`config.mk`:
```
export PLATFORM = ihp-sg13g2
export DESIGN_NAME = i2c_target_regif
export DESIGN_NICKNAME = d
export VERILOG_FILES = /design/src/rtl/i2c_target_regif.sv
export SDC_FILE = /design/constraint.sdc
export NUM_CORES = 1
export LEC_CHECK = 0
export ABC_AREA = 1
export BUFFER_PORTS_ARGS = -buffer_cell sg13g2_buf_1
export CORE_AREA = 20 20 136 139
export CTS_CLUSTER_DIAMETER = 200
export DETAILED_ROUTE_END_ITERATION = 12
export DIE_AREA = 0 0 156 159
export MAX_ROUTING_LAYER = Metal4
export SLEW_MARGIN = 20
export SYNTH_ARGS = -nofsm -noshare
export SYNTH_HDL_FRONTEND = slang
export SYNTH_SLANG_ARGS = --single-unit
```
`constraint.sdc`:
```
create_clock -name clk -period 2.3 [get_ports clk]
set_input_delay 0.23 -clock clk [delete_from_list [all_inputs] [get_ports clk]]
set_output_delay 0.23 -clock clk [all_outputs]
set_load 0.02 [all_outputs]
```
`src/rtl/i2c_target_regif.sv`:
```
// i2c_target_regif: I2C target controller for the colour-sensor register file.
// Oversamples the open-drain bus with clk, decodes START/STOP, address, register
// pointer and data bytes, and turns bus transfers into single-cycle register
// read/write strobes. SDA is only ever pulled low (ACK and read-data 0 bits).
//
// Parameters:
//   TARGET_ADDR  7-bit bus address answered to (general call 0 never ACKed)
//   HOLD_CYC     clk cycles after internal SCL fall before SDA drive changes;
//                must be >= 3 so the first read bit follows the rdata capture
// Ports:
//   clk, rst     system clock, synchronous active-high reset
//   scl_i, sda_i resolved bus levels
//   sda_oe       1 pulls SDA low, 0 releases
//   reg_addr     register pointer
//   reg_wdata    write data, valid with reg_we
//   reg_we       one-cycle write strobe
//   reg_re       one-cycle read strobe; reg_rdata captured the following cycle
//   reg_rdata    read data from the register file
//   busy         high from START until STOP
// Build option:
//   I2C_TARGET_GLITCH_FILTER_EN  adds a 3-sample majority filter per input,
//                                rejecting 1-cycle pulses (4-cycle input latency)

module i2c_target_regif #(
    parameter logic [6:0]  TARGET_ADDR = 7'h29,
    parameter int unsigned HOLD_CYC    = 4
) (
    input  logic       clk,
    input  logic       rst,
    input  logic       scl_i,
    input  logic       sda_i,
    output logic       sda_oe,
    output logic [7:0] reg_addr,
    output logic [7:0] reg_wdata,
    output logic       reg_we,
    output logic       reg_re,
    input  logic [7:0] reg_rdata,
    output logic       busy
);

    localparam int unsigned CNT_W = 8;

    typedef enum logic [3:0] {
        S_IDLE,
        S_ADDR,
        S_ADDR_ACK,
        S_PTR,
        S_PTR_ACK,
        S_WDATA,
        S_WDATA_ACK,
        S_RDATA,
        S_RDATA_ACK,
        S_IGNORE
    } state_t;

    // Two-flop synchronizers; reset to the idle (pulled-up) bus level.
    logic r_scl_s1, r_scl_s2, r_sda_s1, r_sda_s2;

    always_ff @(posedge clk) begin
        if (rst) begin
            r_scl_s1 <= 1'b1;
            r_scl_s2 <= 1'b1;
            r_sda_s1 <= 1'b1;
            r_sda_s2 <= 1'b1;
        end else begin
            r_scl_s1 <= scl_i;
            r_scl_s2 <= r_scl_s1;
            r_sda_s1 <= sda_i;
            r_sda_s2 <= r_sda_s1;
        end
    end

    logic w_scl, w_sda;

`ifdef I2C_TARGET_GLITCH_FILTER_EN
    // Majority of the current synchronized sample and the two before it.
    logic [1:0] r_scl_hist, r_sda_hist;
    logic       r_scl_f, r_sda_f;

    function automatic logic maj3(input logic [2:0] v);
        return (v[0] & v[1]) | (v[0] & v[2]) | (v[1] & v[2]);
    endfunction

    always_ff @(posedge clk) begin
        if (rst) begin
            r_scl_hist <= 2'b11;
            r_sda_hist <= 2'b11;
            r_scl_f    <= 1'b1;
            r_sda_f    <= 1'b1;
        end else begin
            r_scl_hist <= {r_scl_hist[0], r_scl_s2};
            r_sda_hist <= {r_sda_hist[0], r_sda_s2};
            r_scl_f    <= maj3({r_scl_hist, r_scl_s2});
            r_sda_f    <= maj3({r_sda_hist, r_sda_s2});
        end
    end

    assign w_scl = r_scl_f;
    assign w_sda = r_sda_f;
`else
    assign w_scl = r_scl_s2;
    assign w_sda = r_sda_s2;
`endif

    // Previous internal levels for edge detection.
    logic r_scl_d, r_sda_d;

    always_ff @(posedge clk) begin
        if (rst) begin
            r_scl_d <= 1'b1;
            r_sda_d <= 1'b1;
        end else begin
            r_scl_d <= w_scl;
            r_sda_d <= w_sda;
        end
    end

    // START/STOP only need SCL high now, so an SDA change coinciding with an
    // SCL rise is a bus condition rather than a data bit.
    logic w_scl_rise, w_scl_fall, w_start, w_stop;
    assign w_scl_rise = w_scl & ~r_scl_d;
    assign w_scl_fall = ~w_scl & r_scl_d;
    assign w_start    = w_scl & r_sda_d & ~w_sda;
    assign w_stop     = w_scl & ~r_sda_d & w_sda;

    state_t           r_state;
    logic [2:0]       r_bit_cnt;
    logic [6:0]       r_shift;
    logic             r_rw;
    logic             r_ack_rise;
    logic             r_re_d;
    logic [7:0]       r_tx;
    logic [CNT_W-1:0] r_hold_cnt;

    logic [7:0] w_byte;
    logic       w_oe_target;

    assign w_byte = {r_shift, w_sda};

    // SDA drive level for the current SCL-low phase.
    always_comb begin
        w_oe_target = 1'b0;
        case (r_state)
            S_ADDR_ACK, S_PTR_ACK, S_WDATA_ACK: w_oe_target = 1'b1;
            S_RDATA:                            w_oe_target = ~r_tx[3'(3'd7 - r_bit_cnt)];
            default:                            w_oe_target = 1'b0;
        endcase
    end

    // Main controller: bus FSM, strobes, pointer and delayed SDA drive.
    always_ff @(posedge clk) begin
        if (rst) begin
            r_state    <= S_IDLE;
            r_bit_cnt  <= 3'd0;
            r_shift    <= 7'd0;
            r_rw       <= 1'b0;
            r_ack_rise <= 1'b0;
            r_re_d     <= 1'b0;
            r_tx       <= 8'd0;
            r_hold_cnt <= '0;
            sda_oe     <= 1'b0;
            reg_addr   <= 8'd0;
            reg_wdata  <= 8'd0;
            reg_we     <= 1'b0;
            reg_re     <= 1'b0;
            busy       <= 1'b0;
        end else begin
            reg_we <= 1'b0;
            reg_re <= 1'b0;
            r_re_d <= reg_re;
            if (r_re_d) begin
                r_tx <= reg_rdata;
            end
            // Post-write pointer increment, one cycle after the strobe.
            if (reg_we) begin
                reg_addr <= reg_addr + 8'd1;
            end
            // SDA only changes once the hold window after SCL fall has expired.
            if (r_hold_cnt != '0) begin
                r_hold_cnt <= r_hold_cnt - CNT_W'(1);
                if (r_hold_cnt == CNT_W'(1)) begin
                    sda_oe <= w_oe_target;
                end
            end

            if (w_stop) begin
                r_state    <= S_IDLE;
                busy       <= 1'b0;
                sda_oe     <= 1'b0;
                r_hold_cnt <= '0;
            end else if (w_start) begin
                r_state    <= S_ADDR;
                busy       <= 1'b1;
                sda_oe     <= 1'b0;
                r_hold_cnt <= '0;
                r_bit_cnt  <= 3'd0;
            end else begin
                if (w_scl_fall) begin
                    r_hold_cnt <= CNT_W'(HOLD_CYC);
                end
                case (r_state)
                    S_ADDR: begin
                        if (w_scl_rise) begin
                            r_shift   <= w_byte[6:0];
                            r_bit_cnt <= r_bit_cnt + 3'd1;
                            if (r_bit_cnt == 3'd7) begin
                                r_bit_cnt <= 3'd0;
                                if ((r_shift == TARGET_ADDR) && (TARGET_ADDR != 7'd0)) begin
                                    r_rw       <= w_sda;
                                    r_ack_rise <= 1'b0;
                                    r_state    <= S_ADDR_ACK;
                                end else begin
                                    r_state <= S_IGNORE;
                                end
                            end
                        end
                    end
                    S_ADDR_ACK: begin
                        // Leave on the fall that ends the ACK bit, not the 8th-bit fall.
                        if (w_scl_rise) begin
                            r_ack_rise <= 1'b1;
                        end
                        if (w_scl_fall && r_ack_rise) begin
                            r_bit_cnt <= 3'd0;
                            if (r_rw) begin
                                reg_re  <= 1'b1;
                                r_state <= S_RDATA;
                            end else begin
                                r_state <= S_PTR;
                            end
                        end
                    end
                    S_PTR: begin
                        if (w_scl_rise) begin
                            r_shift   <= w_byte[6:0];
                            r_bit_cnt <= r_bit_cnt + 3'd1;
                            if (r_bit_cnt == 3'd7) begin
                                r_bit_cnt  <= 3'd0;
                                reg_addr   <= w_byte;
                                r_ack_rise <= 1'b0;
                                r_state    <= S_PTR_ACK;
                            end
                        end
                    end
                    S_PTR_ACK, S_WDATA_ACK: begin
                        if (w_scl_rise) begin
                            r_ack_rise <= 1'b1;
                        end
                        if (w_scl_fall && r_ack_rise) begin
                            r_bit_cnt <= 3'd0;
                            r_state   <= S_WDATA;
                        end
                    end
                    S_WDATA: begin
                        if (w_scl_rise) begin
                            r_shift   <= w_byte[6:0];
                            r_bit_cnt <= r_bit_cnt + 3'd1;
                            if (r_bit_cnt == 3'd7) begin
                                r_bit_cnt  <= 3'd0;
                                reg_wdata  <= w_byte;
                                reg_we     <= 1'b1;
                                r_ack_rise <= 1'b0;
                                r_state    <= S_WDATA_ACK;
                            end
                        end
                    end
                    S_RDATA: begin
                        if (w_scl_rise) begin
                            r_bit_cnt <= r_bit_cnt + 3'd1;
                            if (r_bit_cnt == 3'd7) begin
                                r_bit_cnt  <= 3'd0;
                                r_ack_rise <= 1'b0;
                                r_state    <= S_RDATA_ACK;
                            end
                        end
                    end
                    S_RDATA_ACK: begin
                        // Pointer advances at the ACK rise so the next read sees it.
                        if (w_scl_rise) begin
                            if (!w_sda) begin
                                reg_addr   <= reg_addr + 8'd1;
                                r_ack_rise <= 1'b1;
                            end else begin
                                r_state <= S_IGNORE;
                            end
                        end
                        if (w_scl_fall && r_ack_rise) begin
                            reg_re    <= 1'b1;
                            r_bit_cnt <= 3'd0;
                            r_state   <= S_RDATA;
                        end
                    end
                    default: begin
                        r_state <= r_state;
                    end
                endcase
            end
        end
    end

endmodule

```
==> results.ini, run 1 <==
[die]
die_x_um = 156
initial_utilization = 0.447
die_area_um2 = 24800
core_um2 = 13100
io_pins = 32
die_height_um = 159
taps = 0
row_count = 30

[yosys]
syn_area_um2 = 5860
yosysTopAreaCellShare = 0.493
synth_warnings = 1
synth.distinct_cells = 31
synth_area_leaders = dfrbpq_1, o21ai_1, a21oi_1, inv_1, nand2_1
avgSynthCellArea_um2 = 14.1
synthCells = 415
synth_ff_type = dfrbpq_1
ys_ff_latch = 59
synth_top_area_cell = dfrbpq_1
ys_seq_area_frac = 0.493

[final_layout]
multi_input_area_um2 = 2420
final_nets = 533
final_layout_size_suffix_gt1_frac = 0.0687
antenna_cells = 0
final-seq-area_um2 = 2890
fillers = 786
synthToLayoutAreaGrowth_pct = 17.3

[setup_path]
crit_arrival_ns = 1.62
cp.required_ns = 2.50
path_max_fanout = 8
cp-start-kind = register
endpoint_kind = register
crit_type = reg -> reg

[place]
gp_congestion = 0.575
hpwl_mm = 8.00
place.port_buffers = 31

[clock_tree]
htreeDepth = 4
hold_buffers = 0
cts_setup_buffers = 0
cts_tree = built
clockBufferDepth = 2
clock_latency_ns = 0.33
ctsResizeCount = 0
cts_buffers = 17
root_buffer = buf_4
clk_pin_slew_worst_paths_ns = 0.03
cts.sink_count = 59

[detailed_routing]
wl_metal3_mm = 4.04
highest_layer = Metal4
first_pass_iters = 4
drc = 0
via_per_inst = 5.48
antenna_left = 0
drtIter0Drc = 116
wl_metal2_mm = 5.84
routed-via-count = 2870
wl_per_cell_um = 19.3
wl_mm = 10.1
wl_metal4_um = 232

[timing]
report.final.setup_viol = 0
rsz0062_at_grt = no
fmax_mhz = 705
worst_pin_slew_ns = 0.329
period_minus_slack_ns = 1.42
fin_setup_tns_ns = 0
drv_fanout = 1
hold_viol_final = 0
fin_crit_sh = 0.617
finalMaxSlewViolations = 0
finalClockSkew_ns = 0.00598
slew-limit-headroom = 0.869

[global_routing]
grt_pass1_vias = 2912
grt_pass1_wl_mm = 16.9
overflow = 0
grt_start_max_net_pins = 17
track_usage = 0.0821
antenna_found_initial = 0

[min_path]
hold_class = in -> reg

[run_status]
status = finished, violations left
violations = max-fanout violations

[power_and_ir_drop]
total_power_uw = 3100
p_leak_uw = 0.412
cellPowerDensity_nw_per_um2 = 451
ir_drop_uv = 3730

[flow_run]
max-cap-violations = 0

## cell usage in the layout, fill, tap and decap left out
master	count
o21ai_1	49
xnor2_1	5
nor2b_2	1
nor2_1	41
nand3_1	18
and3_1	2
buf_1	43
dfrbpq_1	59
nor3_1	16
and2_1	1
a221oi_1	2
buf_8	16
nor2b_1	3
inv_2	3
nand2_1	43
nor3_2	2
nor4_1	2
nor2_2	6
nand2b_2	2
a22oi_1	5
inv_1	75
tiehi	59
nand3b_1	4
nand2b_1	8
buf_4	1
a21oi_2	1
nand4_1	4
a21oi_1	47
xor2_1	2
nand2_2	4
## report_power, final
part | total (uW) | switching (uW) | internal (uW)
Sequential | 1600 | 60.3 | 1540
Clock | 826 | 296 | 529
Combinational | 675 | 445 | 230
Total | 3100 | 802 | 2300
## worst max-delay path, cell delays in order, from the launching register on
cell,delay (ns)
dfrbpq_1,0.21
inv_2,0.06
nor2_2,0.12
inv_2,0.12
nor3_2,0.17
nor2_1,0.10
nand2b_1,0.06
nand2_2,0.12
buf_1,0.16
o21ai_1,0.11
a21oi_1,0.06
## per-stage QoR
step           hold slack [ns]  setup slack, ns  utilization  instance area (um2)  cells
2_1_floorplan            0.253             1.14            -                 6280    473
3_3_place_gp             0.258            0.908        0.492                 6460    502
3_5_place_dp             0.267            0.886        0.492                 6460    502
4_1_cts                 0.0391            0.879        0.524                 6870    524
5_1_grt                 0.0287            0.743        0.524                 6870    524
6_report                0.0518            0.881        0.524                 6870    524
## cells in the mapped netlist (2+ instances only)
master / count
xor2_1: 2
nand2_2: 4
dfrbpq_1: 59
a22oi_1: 5
nor2b_1: 3
inv_2: 3
nor4_1: 2
and3_1: 2
a221oi_1: 2
nor2_2: 6
inv_1: 70
nand2b_1: 8
nand3b_1: 4
nor3_1: 16
nand3_1: 18
nor3_2: 2
xnor2_1: 5
a21oi_1: 47
nand2b_2: 2
buf_4: 2
buf_1: 8
nand2_1: 43
nor2_1: 41
nand4_1: 4
buf_2: 3
o21ai_1: 49
## area by class of cell
type / count / area share
inverters: 73 / 0.0586
clock inverters: 5 / 0.00396
clock buffers: 17 / 0.0570
repair buffers: 43 / 0.0454
multi-input cells: 268 / 0.352
flip-flops and latches: 59 / 0.420
tie cells: 59 / 0.0623
## path summary, 6_finish.rpt
kind,startpoint,end,slack [ns],cells after the start
hold reg to reg,r_scl_s1$_SDFF_PP1_,r_scl_s2$_SDFF_PP1_,0.27,1
setup / recovery,r_state[0]$_SDFFE_PP0P_,r_shift[3]$_SDFFE_PP0P_,0.88,10
setup reg to reg,r_state[0]$_SDFFE_PP0P_,r_shift[3]$_SDFFE_PP0P_,0.88,10
hold / removal,sda_i,r_sda_s1$_SDFF_PP1_,0.05,2
## layer usage
layer	global-route usage	up-vias
Metal1	-	1554
Metal2	0.155	1265
Metal3	0.0890	51
Metal4	0	0
Metal5	-	-
## state kept, by name, indices dropped and copies added (netlist names)
signal	count
reg_wdata	8
r_re_d	1
r_scl_s2	1
r_state	4
reg_we	1
reg_addr	8
r_scl_s1	1
r_scl_d	1
r_tx	8
r_shift	7
r_bit_cnt	3
r_ack_rise	1
busy	1
reg_re	1
r_sda_d	1
r_hold_cnt	8
sda_oe	1
r_sda_s1	1
r_sda_s2	1
r_rw	1
## kinds of logic after synthesis
| group | share of synthesized area |
|---|---|
| compound gates | 0.165 |
| simple gates | 0.231 |
| other cells | 0.00124 |
| flops | 0.493 |
| buf+inv | 0.0923 |
| xor+xnor | 0.0173 |
(Power assumes the default switching activity.)
==> inputs of run 2 (changes only) <==
- clock period: 2.3 -> 1.4 ns (I/O delays scaled with it)
==> run 2 against run 1 <==
The run still ends with max-fanout violations unresolved. Critical path depth unchanged. Hold slack worse by 0.019 ns. Count of clock-buffer cells in the layout unchanged. Critical endpoint is now r_shift[6]$_SDFFE_PP0P_. Via count increased by 2.7%. Final cell count grew 4.8%. Setup slack lost 0.77 ns. Die area unchanged. Utilization is 2.2 points higher.
==> results.ini, run 2 (synthesis gave the netlist of run 1 again) <==
[final_layout]
final-seq-area_um2 = 2890  ; unchanged
fin_cells = 549  ; was 524
synthToLayoutAreaGrowth_pct = 22.3  ; was 17.3%
most-common-layout-cells = inv_1, dfrbpq_1, tiehi  ; unchanged
fillers = 779  ; was 786
final_layout_size_suffix_gt1_frac = 0.0729  ; was 0.0687
final_nets = 558  ; was 533
multi_input_area_um2 = 2430  ; was 2420 um2
antenna_cells = 0  ; unchanged
final_common_cell = inv_1  ; unchanged

[run_status]
status = finished, violations left  ; unchanged
violations = max-fanout violations  ; unchanged

[detailed_routing]
antenna_left = 0  ; unchanged
drtIter0Drc = 144  ; was 116
via_per_inst = 5.37  ; was 5.48
drc = 0  ; unchanged
routed-via-count = 2948  ; was 2870
wl_mm = 10.3  ; was 10.1 mm
first_pass_iters = 4  ; unchanged
wl_per_cell_um = 18.8  ; was 19.3 um

[clock_tree]
clk_pin_slew_worst_paths_ns = 0.03  ; about the same
cts_tree = built  ; unchanged
htreeDepth = 4  ; unchanged
clock_latency_ns = 0.33  ; about the same
cts.sink_count = 59  ; unchanged
root_buffer = buf_4  ; unchanged
cts_buffers = 17  ; unchanged
clockBufferDepth = 2  ; unchanged

[global_routing]
grt_pass1_vias = 2917  ; was 2912
track_usage = 0.0826  ; was 0.0821
grt_pass1_wl_mm = 17.0  ; was 16.9 mm
overflow = 0  ; unchanged
antenna_found_initial = 0  ; unchanged
grt_start_max_net_pins = 17  ; unchanged

[timing]
finalMaxSlewViolations = 0  ; unchanged
hold_viol_final = 0  ; unchanged
drv_fanout = 1  ; unchanged
fin_worst_hold_slack_ns = 0.0323  ; was 0.0518 ns
rsz0062_at_grt = no  ; unchanged
worst_pin_slew_ns = 0.354  ; was 0.329 ns
fmax_mhz = 779  ; was 705 MHz
period_minus_slack_ns = 1.28  ; was 1.42 ns
report.final.setup_viol = 0  ; unchanged
finalClockSkew_ns = 0.00565  ; was 0.00598 ns
slew-limit-headroom = 0.859  ; was 0.869
fin_crit_sh = 0.917  ; was 0.617
fin_setup_tns_ns = 0  ; unchanged

[die]
core_um2 = 13100  ; unchanged
row_count = 30  ; unchanged
taps = 0  ; unchanged
io_pins = 32  ; unchanged
die_area_um2 = 24800  ; unchanged
die_height_um = 159  ; unchanged
die_x_um = 156  ; unchanged
initial_utilization = 0.447  ; unchanged

[place]
hpwl_mm = 7.91  ; was 8.00 mm
gp_congestion = 0.575  ; about the same
dp_cells = 513  ; was 502
place.port_buffers = 31  ; unchanged

[power_and_ir_drop]
ir_drop_uv = 14000  ; was 3730 uV
p_leak_uw = 0.398  ; was 0.412 uW
cellPowerDensity_nw_per_um2 = 722  ; was 451 nW/um2
total_power_uw = 5180  ; was 3100 uW

[min_path]
worstHoldPathCells = 2  ; unchanged
hold_class = in -> reg  ; unchanged

[setup_path]
crit_arrival_ns = 1.49  ; was 1.62 ns
crit_type = reg -> reg  ; unchanged
r2r_cells = 10  ; unchanged
cp-start-kind = register  ; unchanged
path_max_fanout = 8  ; unchanged
endpoint_kind = register  ; unchanged
cp.required_ns = 1.61  ; was 2.50 ns
r2r_setup_slack_ns = 0.12  ; was 0.88 ns

[flow_run]
max-cap-violations = 0  ; unchanged

run 2: where the power goes:
part           switching [uW]  internal [uW]
combinational             765            444
sequential               88.0           2530
clock                     485            869
run 2: area by class of cell:
class | instances | share of cell area
repair buffers | 68 | 0.0838
tie cells | 59 | 0.0597
multi-input cells | 268 | 0.338
flip-flops and latches | 59 | 0.403
clock buffers | 17 | 0.0547
inverters | 73 | 0.0562
clock inverters | 5 | 0.00380
run 2: worst max-delay path, stage by stage, from the launching register on:
cell,delay [ns]
dfrbpq_1,0.22
inv_2,0.05
nor3_1,0.15
nand2_2,0.13
inv_1,0.08
nor2_1,0.07
nand2b_1,0.06
nand2_2,0.12
buf_4,0.13
o21ai_1,0.10
a21oi_1,0.05
run 2: final timing paths:
kind	startpoint	to
worst max-delay path	r_state[1]$_SDFFE_PP0P_	r_shift[6]$_SDFFE_PP0P_
worst min-delay path	rst	reg_addr[6]$_SDFF_PP0_
worst max register to register	r_state[1]$_SDFFE_PP0P_	r_shift[6]$_SDFFE_PP0P_
worst min register to register	reg_re$_SDFF_PP0_	r_re_d$_SDFF_PP0_
run 2: routing by layer:
metal / vias to the layer above / track usage / wire length, um
Metal2: 1273 / 0.154 / 5470
Metal3: 77 / 0.0918 / 4330
Metal5: - / - / 0
Metal1: 1598 / - / -
Metal4: 0 / 0 / 498
run 2: timing repair:
action,CTS,global route
endpoints found under the hold margin,10,0
setup buffers,0,4
setup endpoints to repair,0,7
resized for setup,0,1
hold buffers,10,0
run 2: stage by stage:
step	area (um2)	setup WS (ns)	util
after floorplan	6280	0.236	-
after global placement	6540	0.0916	0.499
after detailed placement	6540	0.101	0.499
after CTS	7130	0.0904	0.543
after global routing	7170	0.00914	0.546
final	7170	0.116	0.546
==> inputs of run 3 (changes only) <==
- CORE_AREA: 20 20 136 139 -> 20 20 161 164
- DIE_AREA: 0 0 156 159 -> 0 0 181 184
- SETUP_SLACK_MARGIN: unset -> 0.05
- TNS_END_PERCENT: unset -> 1
==> run 3 against run 2 <==
Largest power group unchanged. Highest routed layer unchanged. Sequential share of layout area shrank 1.3 points. Global-route usage fell by 2.0 points. Routed wire length increased by 2.0%. The run still ends with max-fanout violations unresolved. Hold slack lost 0.015 ns.
==> results.ini, run 3 (synthesis gave the netlist of run 1 again) <==
[final_layout]
final_nets = 549  ; was 558
postLayoutCoreUtil = 0.376  ; was 0.546
synthToLayoutAreaGrowth_pct = 26.3  ; was 22.3%
antenna_cells = 0  ; unchanged
final_common_cell = inv_1  ; unchanged
most-common-layout-cells = inv_1, dfrbpq_1, tiehi  ; unchanged
fillers = 1274  ; was 779
final_layout_size_suffix_gt1_frac = 0.0778  ; was 0.0729

[power_and_ir_drop]
power.internal_uw = 4640  ; was 3840 uW
p_leak_uw = 0.801  ; was 0.398 uW
p_sw_uw = 1480  ; was 1340 uW
swShare = 0.242  ; was 0.259
ir_drop_uv = 9810  ; was 14000 uV
cellPowerDensity_nw_per_um2 = 828  ; was 722 nW/um2
p_seq_frac = 0.428  ; was 0.505
combPwrFrac = 0.187  ; was 0.234
power.share.clock = 0.385  ; was 0.262

[detailed_routing]
wl_metal4_um = 304  ; was 498 um
wl_mm = 10.5  ; was 10.3 mm
routed-via-count = 2857  ; was 2948
wl_metal3_mm = 4.27  ; was 4.33 mm
antenna_left = 0  ; unchanged
highest_layer = Metal4  ; unchanged
first_pass_iters = 4  ; unchanged
via_per_inst = 5.29  ; was 5.37
drtIter0Drc = 124  ; was 144
drc = 0  ; unchanged
wl_per_cell_um = 19.5  ; was 18.8 um
wl_metal2_mm = 5.93  ; was 5.47 mm

[min_path]
hold_path_startpoint = reg_rdata[2]  ; was rst
hold_class = in -> reg  ; unchanged

[setup_path]
slowest_delay_ns = 0.24  ; was 0.22 ns
path_cells = inv_2, nor3_2, nand2_1, nand2_2, inv_1, nand3_1, nand3_1, nand2_1, nand2_1, nand2_1, nor2_1  ; was inv_2, nor3_1, nand2_2, inv_1, nor2_1, nand2b_1, nand2_2, buf_4, o21ai_1, a21oi_1
r2r_cells = 11  ; was 10
crit_type = reg -> reg  ; unchanged
rr_endpoint = r_state[0]$_SDFFE_PP0P_  ; was r_shift[6]$_SDFFE_PP0P_
crit_end = r_state[0]$_SDFFE_PP0P_  ; was r_shift[6]$_SDFFE_PP0P_
path_max_fanout = 7  ; was 8
cp.required_ns = 1.59  ; was 1.61 ns
cp_slowest_cell = nand3_1  ; was dfrbpq_1
endpoint_kind = register  ; unchanged
setup.worst_path.start = r_state[1]$_SDFFE_PP0P_  ; unchanged
reg2reg_from = r_state[1]$_SDFFE_PP0P_  ; unchanged
crit_arrival_ns = 1.47  ; was 1.49 ns
crit_path_frequent_cell = nand2_1  ; was nand2_2
r2r_setup_slack_ns = 0.12  ; about the same
cp-start-kind = register  ; unchanged

[clock_tree]
clockBufferDepth = 2  ; unchanged
root_buffer = buf_8  ; was buf_4
cts_tree = built  ; unchanged
clock_latency_ns = 0.30  ; was 0.33 ns
cts_buffers = 17  ; unchanged
cts.sink_count = 59  ; unchanged
clk_pin_slew_worst_paths_ns = 0.03  ; about the same
htreeDepth = 4  ; unchanged

[flow_run]
max-cap-violations = 0  ; unchanged

[die]
die_x_um = 181  ; was 156 um
core_um2 = 19700  ; was 13100 um2
io_pins = 32  ; unchanged
row_count = 37  ; was 30
initial_utilization = 0.298  ; was 0.447
taps = 0  ; unchanged
die_height_um = 184  ; was 159 um
die_area_um2 = 33300  ; was 24800 um2

[place]
place.port_buffers = 31  ; unchanged
hpwl_mm = 8.22  ; was 7.91 mm
gp_congestion = 0.612  ; was 0.575

[global_routing]
antenna_found_initial = 0  ; unchanged
overflow = 0  ; unchanged
grt_pass1_vias = 2934  ; was 2917
grt_start_max_net_pins = 17  ; unchanged
grt_pass1_wl_mm = 17.3  ; was 17.0 mm
track_usage = 0.0628  ; was 0.0826

[timing]
finalMaxSlewViolations = 0  ; unchanged
slew-limit-headroom = 0.898  ; was 0.859
finalClockSkew_ns = 0.0156  ; was 0.00565 ns
hold_viol_final = 0  ; unchanged
fin_crit_sh = 0.913  ; was 0.917
worst_pin_slew_ns = 0.256  ; was 0.354 ns
fin_setup_tns_ns = 0  ; unchanged
period_minus_slack_ns = 1.28  ; about the same
drv_fanout = 1  ; unchanged
rsz0062_at_grt = yes  ; was no
fmax_mhz = 782  ; was 779 MHz
report.final.setup_viol = 0  ; unchanged

[run_status]
violations = max-fanout violations  ; unchanged
status = finished, violations left  ; unchanged

run 3: metrics by stage:
step / power (uW) / hold slack, ns / setup WS, ns / instance area (um2) / instances
final: 6130 / 0.0174 / 0.121 / 7400 / 540
after detailed placement: 3750 / 0.255 / 0.104 / 6550 / 514
after floorplan: 3540 / 0.237 / 0.236 / 6280 / 473
after global placement: 3730 / 0.256 / 0.124 / 6550 / 514
after CTS: 6140 / 0.00495 / 0.0938 / 7360 / 538
after global routing: 6430 / 0.0279 / -0.0208 / 7400 / 540
run 3: worst min path at each step:
stage,endpoint,slack [ns],cells past startpoint
after floorplan,r_scl_s1$_SDFF_PP1_,0.24,1
after global placement,r_scl_s2$_SDFF_PP1_,0.26,1
after detailed placement,r_scl_s2$_SDFF_PP1_,0.26,1
after CTS,r_tx[2]$_SDFFE_PP0P_,0.005,3
after global routing,r_tx[2]$_SDFFE_PP0P_,0.03,3
final,r_tx[2]$_SDFFE_PP0P_,0.02,3
run 3: layout make-up:
cell class / count / area (um2) / share of cell area
clock inverters: 5 / 27.2 / 0.00368
multi-input cells: 268 / 2440 / 0.329
flip-flops and latches: 59 / 2890 / 0.391
inverters: 73 / 406 / 0.0549
tie cells: 59 / 428 / 0.0579
repair buffers: 59 / 463 / 0.0625
clock buffers: 17 / 749 / 0.101
run 3: worst max-delay path, delay by kind of cell, from the launching register on:
| kind | cells | cell delay, ns |
|---|---|---|
| buffers and inverters | 2 | 0.11 |
| flip-flops | 1 | 0.22 |
| AND/OR/NAND/NOR | 9 | 0.83 |
run 3: metal layers:
layer | vias up | GRT usage
Metal1 | 1590 | -
Metal2 | 1216 | 0.118
Metal3 | 51 | 0.0685
Metal4 | 0 | 0
Metal5 | - | -
run 3: what timing repair did:
item                       CTS  global route
setup endpoints to repair    0            23
gates resized for setup      0             5
hold buffers                 2             0
setup buffers                0             2
hold endpoints to repair     2             0
run 3: power groups by stage:
stage / clock, uW / combinational, uW / sequential [uW]
after floorplan: 0 / 913 / 2620
after global placement: 0 / 1100 / 2630
after detailed placement: 0 / 1120 / 2640
after CTS: 2400 / 1120 / 2620
after global routing: 2490 / 1300 / 2640
final: 2360 / 1150 / 2620
